$ cat src/rtl/relaxed_delay_monitor_pkg.sv
// relaxed_delay_pkg: limits and arithmetic helpers shared by the relaxed delay monitor.
package relaxed_delay_pkg;
    localparam int MAX_NCH     = 16;
    localparam int MAX_DLY_LIM = 32;
    localparam int LAT_W       = $clog2(MAX_DLY_LIM) + 1;

    function automatic logic [5:0] popcount(input logic [31:0] v);
        logic [5:0] n;
        n = '0;
        for (int i = 0; i < 32; i++) n = n + 6'(v[i]);
        return n;
    endfunction

    function automatic logic [31:0] sat_add(input logic [31:0] a, input logic [31:0] b,
                                            input logic [31:0] lim);
        logic [32:0] s;
        s = {1'b0, a} + {1'b0, b};
        return (s > {1'b0, lim}) ? lim : s[31:0];
    endfunction
endpackage

$ cat src/rtl/relaxed_delay_monitor_channel.sv
// rdm_channel: one trigger/response channel; ages open obligations and flags expiries.
// Coverage outputs exist only when RELAXED_DELAY_MONITOR_COVER_EN is defined.
module rdm_channel
    import relaxed_delay_pkg::*;
#(
    parameter int MIN_DLY = 1,
    parameter int MAX_DLY = 2
) (
    input  logic clk,
    input  logic rst,
    input  logic trig_i,
    input  logic resp_i,
    output logic err_pulse_o,
    output logic err_sticky_o,
    output logic pending_o
`ifdef RELAXED_DELAY_MONITOR_COVER_EN
    ,
    output logic [MAX_DLY:1]  sat_o,
    output logic [LAT_W-1:0]  lat_o
`endif
);
    logic [MAX_DLY:1] pend_q, pend_d, sat;
    logic             err_q, sticky_q, err_d;

    always_comb begin
        sat    = '0;
        pend_d = '0;
        for (int a = MIN_DLY; a <= MAX_DLY; a++) sat[a] = pend_q[a] & resp_i;
        pend_d[1] = trig_i;
        for (int a = 2; a <= MAX_DLY; a++) pend_d[a] = pend_q[a-1] & ~sat[a-1];
        err_d = pend_q[MAX_DLY] & ~resp_i;
    end

    always_ff @(posedge clk or posedge rst) begin
        if (rst) begin
            pend_q   <= '0;
            err_q    <= 1'b0;
            sticky_q <= 1'b0;
        end else begin
            pend_q   <= pend_d;
            err_q    <= err_d;
            sticky_q <= sticky_q | err_d;
        end
    end

    assign err_pulse_o  = err_q;
    assign err_sticky_o = sticky_q;
    assign pending_o    = |pend_q;

`ifdef RELAXED_DELAY_MONITOR_COVER_EN
    logic [LAT_W-1:0] lat_q, lat_d;

    // Scan downwards so the youngest satisfied age wins.
    always_comb begin
        lat_d = lat_q;
        for (int a = MAX_DLY; a >= 1; a--) if (sat[a]) lat_d = LAT_W'(a);
    end

    always_ff @(posedge clk or posedge rst) begin
        if (rst) lat_q <= '0;
        else     lat_q <= lat_d;
    end

    assign sat_o = sat;
    assign lat_o = lat_q;
`endif
endmodule

$ cat src/rtl/relaxed_delay_monitor.sv
// relaxed_delay_monitor: per-channel trig |-> ##[MIN_DLY:MAX_DLY] resp checker with a shared failure count.
// Define RELAXED_DELAY_MONITOR_COVER_EN to add pass_cnt and last_lat coverage outputs.
module relaxed_delay_monitor
    import relaxed_delay_pkg::*;
#(
    parameter int NCH     = 2,
    parameter int MIN_DLY = 1,
    parameter int MAX_DLY = 2,
    parameter int CNT_W   = 8
) (
    input  logic             clk,
    input  logic             rst,
    input  logic [NCH-1:0]   trig,
    input  logic [NCH-1:0]   resp,
    output logic [NCH-1:0]   err_pulse,
    output logic [NCH-1:0]   err_sticky,
    output logic [NCH-1:0]   pending,
    output logic [CNT_W-1:0] fail_cnt
`ifdef RELAXED_DELAY_MONITOR_COVER_EN
    ,
    output logic [CNT_W-1:0]           pass_cnt,
    output logic [NCH-1:0][LAT_W-1:0]  last_lat
`endif
);
    if (MIN_DLY < 1 || MAX_DLY < MIN_DLY || MAX_DLY > MAX_DLY_LIM || NCH < 1 || NCH > MAX_NCH)
    begin : g_bad_params
        $error("relaxed_delay_monitor: illegal NCH/MIN_DLY/MAX_DLY");
    end

    localparam logic [31:0] CNT_MAX = 32'((64'd1 << CNT_W) - 64'd1);

    logic [CNT_W-1:0] fail_q, fail_d;

`ifdef RELAXED_DELAY_MONITOR_COVER_EN
    logic [MAX_DLY:1] sat_w [NCH];
`endif

    for (genvar c = 0; c < NCH; c++) begin : g_ch
        rdm_channel #(.MIN_DLY(MIN_DLY), .MAX_DLY(MAX_DLY)) u_ch (
            .clk         (clk),
            .rst         (rst),
            .trig_i      (trig[c]),
            .resp_i      (resp[c]),
            .err_pulse_o (err_pulse[c]),
            .err_sticky_o(err_sticky[c]),
            .pending_o   (pending[c])
`ifdef RELAXED_DELAY_MONITOR_COVER_EN
            ,
            .sat_o       (sat_w[c]),
            .lat_o       (last_lat[c])
`endif
        );
    end

    assign fail_d = CNT_W'(sat_add(32'(fail_q), 32'(popcount(32'(err_pulse))), CNT_MAX));

    always_ff @(posedge clk or posedge rst) begin
        if (rst) fail_q <= '0;
        else     fail_q <= fail_d;
    end

    assign fail_cnt = fail_q;

`ifdef RELAXED_DELAY_MONITOR_COVER_EN
    logic [CNT_W-1:0] pass_q, pass_d;
    logic [31:0]      pass_inc;

    always_comb begin
        pass_inc = '0;
        for (int i = 0; i < NCH; i++) pass_inc = pass_inc + 32'(popcount(32'(sat_w[i])));
        pass_d = CNT_W'(sat_add(32'(pass_q), pass_inc, CNT_MAX));
    end

    always_ff @(posedge clk or posedge rst) begin
        if (rst) pass_q <= '0;
        else     pass_q <= pass_d;
    end

    assign pass_cnt = pass_q;
`endif
endmodule

$ cat config.mk
export PLATFORM = asap7
export DESIGN_NAME = relaxed_delay_monitor
export DESIGN_NICKNAME = d
export VERILOG_FILES = /design/src/rtl/relaxed_delay_monitor_pkg.sv /design/src/rtl/relaxed_delay_monitor_channel.sv /design/src/rtl/relaxed_delay_monitor.sv
export SDC_FILE = /design/constraint.sdc
export NUM_CORES = 1
export LEC_CHECK = 0
export ABC_AREA = 1
export BUFFER_PORTS_ARGS = -buffer_cell BUFx2_ASAP7_75t_R
export CAP_MARGIN = 10
export CORE_MARGIN = 1
export CORE_UTILIZATION = 53
export CORNER = TC
export CTS_BUF_LIST = BUFx16f_ASAP7_75t_R
export CTS_CLUSTER_DIAMETER = 8
export CTS_CLUSTER_SIZE = 25
export DETAILED_ROUTE_END_ITERATION = 7
export HOLD_SLACK_MARGIN = 3.0
export PLACE_DENSITY = 0.81
export SYNTH_ARGS = -nofsm -noshare
export SYNTH_HDL_FRONTEND = slang
export SYNTH_SLANG_ARGS = --single-unit
$ cat constraint.sdc
# times in ps, capacitances in fF
create_clock -name clk -period 320 [get_ports clk]
set_input_delay 16 -clock clk [delete_from_list [all_inputs] [get_ports clk]]
set_output_delay 16 -clock clk [all_outputs]
set_load 1 [all_outputs]
==> Word level (Yosys, flattened, before mapping) <==
Index checks and enable logic that the tools add are counted.
{ "totals": {"register_bits": 16, "out_inout_bits": 14} }
{ "op_classes": {"addsub": 2, "order_cmp": 1, "mux": 1, "bitwise_logic": 12, "n_reduce_logical": 2} }
{ "ops": {"columns": ["op", "n"], "rows": [
  ["$add A8 B2 Y9", 1],
  ["$gt A9 B8 Y1 const B", 1],
  ["$mux W8", 1],
  ["$and A1 B1 Y1", 6],
  ["$not A1 Y1", 4],
  ["$reduce_or A2 Y1", 2],
  ["$add A1 B1 Y2", 1],
  ["$or A1 B1 Y1", 2]
]} }

==> Depth between registers and ports, before layout <==
Gate-level depths: netlist (run 1).
{ "logic_depth": {"depth_word": 4, "ltp_mapped": 6, "ltp_nobuf": 6} }

==> Cells and area by module <==
From an unflattened synthesis (run 1), not the netlist that was laid out.
{ "unflattened": {"cells_unflattened": 73, "area_unflattened_um2": 11.285} }
{ "modules_own_cells": {"columns": ["module", "n_inst", "cells_each", "area_each_um2", "seq_area_each_um2"], "rows": [
  ["relaxed_delay_monitor", 1, 49, 7.144, 3.033],
  ["rdm_channel", 2, 12, 2.070, 1.516]
]} }

==> Least setup slack after synthesis (run 1) <==
Ideal clock, no wire load.
{ "synth_path": {"path_kind": "flip-flop to flip-flop", "start": "register g_ch[0].u_ch.err_q", "end": "register fail_q[3], in the netlist fail_cnt[3]", "setup_ps": 26.1, "arrival_time_ps": 210.4, "required_ps": 293.9, "slack_ps": 83.5, "stages_incl_launch_ff": 6, "synth_period_minus_slack_ps": 236.5, "cell_sequence": "DFFASRHQNx1 FAx1 INVx4 NOR3x2 NAND3x2 NAND2x1"} }
{ "synth_via": {"elab_chain_cells": 4} }
{ "synth_lines": {"columns": ["item", "line", "source"], "rows": [
  ["start, declared", "relaxed_delay_monitor_channel.sv:23", "logic err_q, sticky_q, err_d;"],
  ["start signal, assigned", "relaxed_delay_monitor_channel.sv:41", "err_q <= err_d;"],
  ["$add A1 B1 Y2 (*)", "relaxed_delay_monitor_pkg.sv:10", "for (int i = 0; i < 32; i++) n = n + 6'(v[i]);"],
  ["$add A8 B2 Y9 (*)", "relaxed_delay_monitor_pkg.sv:17", "s = {1'b0, a} + {1'b0, b};"],
  ["$gt A9 B8 Y1", "relaxed_delay_monitor_pkg.sv:18", "return (s > {1'b0, lim}) ? lim : s[31:0];"],
  ["$mux W8 (*)", "relaxed_delay_monitor_pkg.sv:18", null],
  ["net fail_d[3]", "relaxed_delay_monitor.sv:32", "logic [CNT_W-1:0] fail_q, fail_d;"],
  ["end signal, assigned", "relaxed_delay_monitor.sv:59", "else fail_q <= fail_d;"],
  ["end, declared", "relaxed_delay_monitor.sv:32", null]
]} }
The timed path passes the listed nets; every way through them passes the cells marked *.

==> Final worst setup path (run 1) <==
Ends and elaborated chain as after synthesis.

==> results.sh, run 1 <==
export IMPL_antenna_cells=0
export IMPL_finalSetupTns_ps=0
export IMPL_crit_fanout=5
export IMPL_switching_share_pct=31.3
export IMPL_multiInputGateArea_um2=4.18
export IMPL_die_h_um=6.65
export IMPL_crit_type="reg2reg"
export IMPL_setup_violations_final=0
export IMPL_drive_gt1_share_pct=35.1
export IMPL_fin_nets=119
export IMPL_wl_per_cell_um=1.20
export IMPL_postCtsSetupBuffers=0
export IMPL_worstPathRequired_ps=335
export IMPL_tightest_slew_ps=132
export IMPL_final_common_cell="BUFx2"
export IMPL_fin_cells=143
export IMPL_r2r_cells=5
export IMPL_slew_viol_final=0
export IMPL_m4WireLength_um=15
export IMPL_r2r_start="g_ch[0].u_ch.err_pulse_o"
export IMPL_ys_warnings_count=1
export IMPL_gp_congestion=0.490
export IMPL_start_kind="flip-flop"
export IMPL_power_switching_mw=0.0750
export IMPL_dr_first_iter_drc_count=3
export IMPL_p_int_mw=0.164
export IMPL_rsz0062_at_grt="no"
export IMPL_core_um2=19.8
export IMPL_drc_errors=0
export IMPL_wl_m3_um=93
export IMPL_overflow=0
export IMPL_via_count=683
export IMPL_rr_endpoint="fail_cnt[3]"
export IMPL_netlist_area_um2=11.5
export IMPL_synth_cells=73
export IMPL_cts_made_buffers=3
export IMPL_leakage_nw=10.1
export IMPL_drt_total_wl_um=172
export IMPL_initial_core_util_pct=57.8
export IMPL_clockBufferDepth=2
export IMPL_num_io_pins=20
export IMPL_seqCellArea_um2=6.07
export IMPL_cts_resized=0
export IMPL_worst_ep_arrival_time_ps=256
export IMPL_comb_power_share_pct=27.7
export IMPL_seqPwrFrac_pct=34.7
export IMPL_die_width_um=6.65
export IMPL_syn_area_per_cell_um2=0.157
export IMPL_rows=16
export IMPL_wl_m2_um=55
export IMPL_drv_cap=0
export IMPL_synthToLayoutAreaGrowth_pct=34.9
export IMPL_cts_tree="built"
export IMPL_irDropWorstVdd_mv=6.65
export IMPL_grt_usage_pct=5.35
export IMPL_fillers=111
export IMPL_clockRootBuffer="BUFx16f"
export IMPL_dieArea_um2=44.2
export IMPL_post_route_period_util_pct=75.2
export IMPL_hold_violations=0
export IMPL_placedCellCount=133
export IMPL_dpl_hpwl_um=133
export IMPL_grt_pass1_wl_um=295
export IMPL_clockPowerShare_pct=37.5
export IMPL_first_pass_iters=4
export IMPL_outcome="finished, final reports clean"
export IMPL_min_path_type="in2async"
export IMPL_grt_pass1_vias=691
export IMPL_rrSetupSlack_ps=80
export IMPL_vias_per_cell=4.78
export IMPL_cts_sinks=16
export IMPL_maxSlewHeadroom_pct=58.8
export IMPL_cellPowerDensity_nw_per_um2=15500
export IMPL_cts_max_level=1
export IMPL_ant_nets=0
export IMPL_clock_latency_ps=36
export IMPL_clk_pin_slew_ps=10
export IMPL_port_buffers=19
export IMPL_ys_seq_elements=16
export IMPL_ys_types=19
export IMPL_min_period_ps=240
export IMPL_skew_ps=1.99
export IMPL_grt_max_degree=17
export IMPL_cp_end_kind="flip-flop"
export IMPL_max_freq_mhz=4160
export IMPL_ys_seq_area_share_pct=52.9
export IMPL_layout_common_cells="25 x BUFx2, 16 x DFFASRHQNx1, 16 x TIEHIx1, 12 x INVx1, 10 x NAND2x1"
==> repair_timing <==
action,CTS,global route
hold buffers,6,0
hold endpoints to repair,8,0
setup endpoints to repair,0,0
==> worst max-delay path: stages, from the launching register on <==
cell and delay (ps):
DFFASRHQNx1 67, FAx1 60, INVx4 18, NOR3x2 29
NAND3x2 26, NAND2x1 19
==> cells in the mapped netlist <==
cell,count,share of area [%]
TIEHIx1,1,0.38
FAx1,1,1.8
INVx4,1,0.76
XOR2x2,2,2.8
NAND3x2,1,2.5
DFFASRHQNx1,16,53
INVx2,2,1.0
NOR3x2,1,2.5
NAND3x1,1,1.4
NOR2x1,9,6.9
AOI21x1,1,1.0
NOR2x2,1,1.3
BUFx2,6,3.8
NAND2x2,1,1.3
INVx1,12,4.6
NOR3x1,1,1.4
OAI21x1,5,5.1
OA21x2,1,0.89
NAND2x1,10,7.6
==> state kept, by name, summed over array words and instances (netlist names) <==
name / flops
g_ch.u_ch.err_pulse_o: 2
g_ch.u_ch.pend_q: 4
g_ch.u_ch.err_sticky_o: 2
fail_cnt: 8
==> power by group through the flow <==
stage | sequential [mW] | clock (mW) | combinational [mW]
3_5_place_dp | 0.0841 | 0 | 0.0653
4_1_cts | 0.0832 | 0.0906 | 0.0669
6_report | 0.0832 | 0.0899 | 0.0664
2_1_floorplan | 0.0827 | 0 | 0.0487
5_1_grt | 0.0842 | 0.0925 | 0.0703
3_3_place_gp | 0.0838 | 0 | 0.0650
==> routing by layer <==
metal / vias up / track usage, % / share of wire, %
M4: 12 / 2.43 / 8.7
M1: 263 / - / -
M2: 372 / 10.2 / 32
M6: 0 / 0 / 0
M5: 0 / 2.39 / 4.1
M7: - / 0 / 0
M3: 36 / 11.3 / 54
==> cell families (layout without fill, tap and decap cells) <==
group,after synthesis,count (layout),share of synthesized area [%]
XOR/XNOR,2,2,2.80
AO/OA/AOI/OAI,7,7,7.00
other,1,16,0.382
flip-flops,16,16,52.9
buffers and inverters,21,44,10.2
adder cells (fa/ha/maj),1,1,1.78
AND/OR/NAND/NOR,25,25,24.9
==> how the worst max path moves through the flow <==
stage | start | to | slack [ps] | cells past startpoint
2_1_floorplan | g_ch[0].u_ch.err_pulse_o | fail_cnt[3] | 83 | 5
3_3_place_gp | g_ch[0].u_ch.err_pulse_o | fail_cnt[3] | 78 | 5
3_5_place_dp | g_ch[0].u_ch.err_pulse_o | fail_cnt[3] | 73 | 5
4_1_cts | g_ch[0].u_ch.err_pulse_o | fail_cnt[3] | 77 | 5
5_1_grt | g_ch[0].u_ch.err_pulse_o | fail_cnt[3] | 70 | 5
6_report | g_ch[0].u_ch.err_pulse_o | fail_cnt[3] | 80 | 5
==> per-stage QoR <==
stage / hold WS (ps) / cell area (um2) / worst slack, ps / power [mW] / utilization [%]
6_report: 11.4 / 15.5 / 79.5 / 0.239 / 77.9
3_5_place_dp: 21.5 / 14.0 / 73.2 / 0.149 / 70.6
5_1_grt: 12.8 / 15.5 / 69.5 / 0.247 / 77.9
2_1_floorplan: 5.62 / 12.1 / 83.5 / 0.131 / -
4_1_cts: 11.5 / 15.5 / 77.3 / 0.241 / 77.9
3_3_place_gp: 21.4 / 14.0 / 77.5 / 0.149 / 70.6
==> final cells by class <==
class,count,share of cell area (%)
tie,16,4.53
multi-input combinational,35,27.1
tap,32,6.04
inverter,15,4.72
sequential,16,39.2
clock buffer,3,6.23
clock inverter,1,0.377
timing repair buffer,25,11.8
(Power assumes the default switching activity.)
==> run 2, diff against run 1 <==
--- a/config.mk
+++ b/config.mk
@@ -9,14 +9,14 @@
 export BUFFER_PORTS_ARGS = -buffer_cell BUFx2_ASAP7_75t_R
 export CAP_MARGIN = 10
 export CORE_MARGIN = 1
-export CORE_UTILIZATION = 53
+export CORE_UTILIZATION = 48
 export CORNER = TC
 export CTS_BUF_LIST = BUFx16f_ASAP7_75t_R
 export CTS_CLUSTER_DIAMETER = 8
 export CTS_CLUSTER_SIZE = 25
 export DETAILED_ROUTE_END_ITERATION = 7
 export HOLD_SLACK_MARGIN = 3.0
-export PLACE_DENSITY = 0.81
+export PLACE_DENSITY = 0.78
 export SYNTH_ARGS = -nofsm -noshare
 export SYNTH_HDL_FRONTEND = slang
 export SYNTH_SLANG_ARGS = --single-unit
==> constraint.sdc (replaced) <==
# times in ps, capacitances in fF
create_clock -name clk -period 194 [get_ports clk]
set_input_delay 9.7 -clock clk [delete_from_list [all_inputs] [get_ports clk]]
set_output_delay 9.7 -clock clk [all_outputs]
set_load 1 [all_outputs]
==> results.sh, run 2 (synthesis results as in run 1) <==
export IMPL_clockPowerShare_pct=36.7
export IMPL_synthToLayoutAreaGrowth_pct=38.4
export IMPL_wl_per_cell_um=1.15
export IMPL_cts_tree="built"
export IMPL_drive_gt1_share_pct=37.4
export IMPL_seqPwrFrac_pct=33.7
export IMPL_switching_share_pct=31.3
export IMPL_port_buffers=19
export IMPL_dpl_hpwl_um=129
export IMPL_crit_fanout=5
export IMPL_clk_pin_slew_ps=9
export IMPL_fillers=106
export IMPL_worstPathCellList="FAx1 -> BUFx3 -> INVx4 -> NOR3x2 -> NAND2x2 -> NOR2x1 -> NOR2x2"
export IMPL_setup_violations_final=8
export IMPL_tightest_slew_ps=135
export IMPL_irDropWorstVdd_mv=12.9
export IMPL_slew_viol_final=0
export IMPL_crit_buf_inv=2
export IMPL_clockBufferDepth=2
export IMPL_wl_m2_um=63
export IMPL_cellPowerDensity_nw_per_um2=25600
export IMPL_m4WireLength_um=9
export IMPL_vias_per_cell=4.70
export IMPL_die_width_um=6.89
export IMPL_rsz0062_at_grt="yes"
export IMPL_clock_latency_ps=36
export IMPL_drv_cap=0
export IMPL_outcome="complete, but fails checks"
export IMPL_clockRootBuffer="BUFx16f"
export IMPL_fin_cells=149
export IMPL_grt_pass1_wl_um=297
export IMPL_multiInputGateArea_um2=4.18
export IMPL_overflow=0
export IMPL_skew_ps=1.55
export IMPL_min_path_type="in2reg"
export IMPL_rows=17
export IMPL_worst_ep_arrival_time_ps=246
export IMPL_hold_violations=0
export IMPL_max_freq_mhz=4370
export IMPL_num_io_pins=20
export IMPL_cts_sinks=16
export IMPL_post_route_period_util_pct=118
export IMPL_antenna_cells=0
export IMPL_dieArea_um2=47.4
export IMPL_die_h_um=6.89
export IMPL_cp_slowest_cell="DFFASRHQNx1"
export IMPL_p_int_mw=0.279
export IMPL_core_um2=22.3
export IMPL_grt_pass1_vias=718
export IMPL_drt_total_wl_um=172
export IMPL_critPathMaxStageDelay_ps=65
export IMPL_min_period_ps=229
export IMPL_cts_max_level=1
export IMPL_comb_power_share_pct=29.6
export IMPL_worstPathRequired_ps=211
export IMPL_pre_cts_ws_ps=-36.8
export IMPL_wl_m3_um=87
export IMPL_first_pass_iters=2
export IMPL_grt_max_degree=17
export IMPL_cts_resized=0
export IMPL_power_switching_mw=0.127
export IMPL_cts_made_buffers=3
export IMPL_initial_core_util_pct=51.4
export IMPL_cp_end_kind="flip-flop"
export IMPL_crit_type="reg2reg"
export IMPL_largest_reg_flops=8
export IMPL_crit_family="simple AND/OR/NAND/NOR gates"
export IMPL_placedCellCount=137
export IMPL_routed_top_layer="M5"
export IMPL_fin_nets=123
export IMPL_failed_checks="negative setup slack"
export IMPL_gp_congestion=0.486
export IMPL_start_kind="flip-flop"
export IMPL_seqCellArea_um2=6.07
export IMPL_maxSlewHeadroom_pct=57.8
export IMPL_final_common_cell="BUFx2"
export IMPL_worst_slack_ps=-34.8
export IMPL_ant_nets=0
export IMPL_via_count=700
export IMPL_drc_errors=0
export IMPL_leakage_nw=10.7
export IMPL_hold_slack_ps=4.43
export IMPL_dr_first_iter_drc_count=1
export IMPL_final_util_pct=71.1
export IMPL_grt_usage_pct=4.82
export IMPL_layout_common_cells="25 x BUFx2, 16 x DFFASRHQNx1, 16 x TIEHIx1, 12 x INVx1, 10 x NAND2x1"
## run 2: cell count changes in the layout (fill, tap and decap cells not counted), sizes merged
cell  delta
BUF      +4
## run 2: metal layers
metal	track usage, %	vias to the layer above
M6	0	0
M7	0	-
M1	-	271
M3	9.36	30
M4	1.54	15
M5	3.24	0
M2	9.68	384
## run 2: stage by stage
stage | cell area, um2 | TNS [ps] | total power [mW]
final | 15.9 | -224 | 0.405
after global placement | 14.2 | -232 | 0.252
after global routing | 15.9 | -273 | 0.416
after floorplan | 12.1 | -269 | 0.218
after detailed placement | 14.2 | -265 | 0.253
after CTS | 15.8 | -233 | 0.407
## run 2: final cells by class
class	count	share of cell area (%)
sequential	16	38.2
multi-input combinational	35	26.4
timing repair buffer	29	13.7
tap	34	6.25
clock buffer	3	6.07
inverter	15	4.60
tie	16	4.41
clock inverter	1	0.368
## run 2: worst reg2reg max path, delay by kind of cell (launching register included)
kind	cells	stage delay (ps)
AND/OR/NAND/NOR	4	79
flip-flops	1	65
buffers and inverters	2	40
adder cells (fa/ha/maj)	1	26
## run 2: what timing repair did
item / 4_1_cts / 5_1_grt
hold buffers: 6 / 0
setup buffers: 1 / 1
endpoints found under the hold margin: 8 / 0
cloned: 0 / 0
endpoints found under the setup margin: 8 / 8
## run 2: power groups by stage
stage / registers (mW) / logic (mW) / clock network (mW)
global route: 0.139 / 0.126 / 0.152
global placement: 0.137 / 0.115 / 0
detailed placement: 0.138 / 0.116 / 0
finish: 0.137 / 0.120 / 0.149
CTS: 0.137 / 0.120 / 0.150
floorplan: 0.137 / 0.0810 / 0
## run 2: final timing paths
| path | start | end | slack [ps] | depth (start not counted) |
|---|---|---|---|---|
| max in group asynchronous | rst | fail_cnt[5] | 163 | 2 |
| min | resp[0] | g_ch[0].u_ch.err_pulse_o | 4 | 3 |
| max reg2reg | fail_cnt[0] | fail_cnt[5] | -35 | 7 |
| min in group asynchronous | rst | g_ch[0].u_ch.err_sticky_o | 6 | 2 |
| min reg2reg | g_ch[1].u_ch.err_sticky_o | g_ch[1].u_ch.err_sticky_o | 55 | 1 |
| max | fail_cnt[0] | fail_cnt[5] | -35 | 7 |
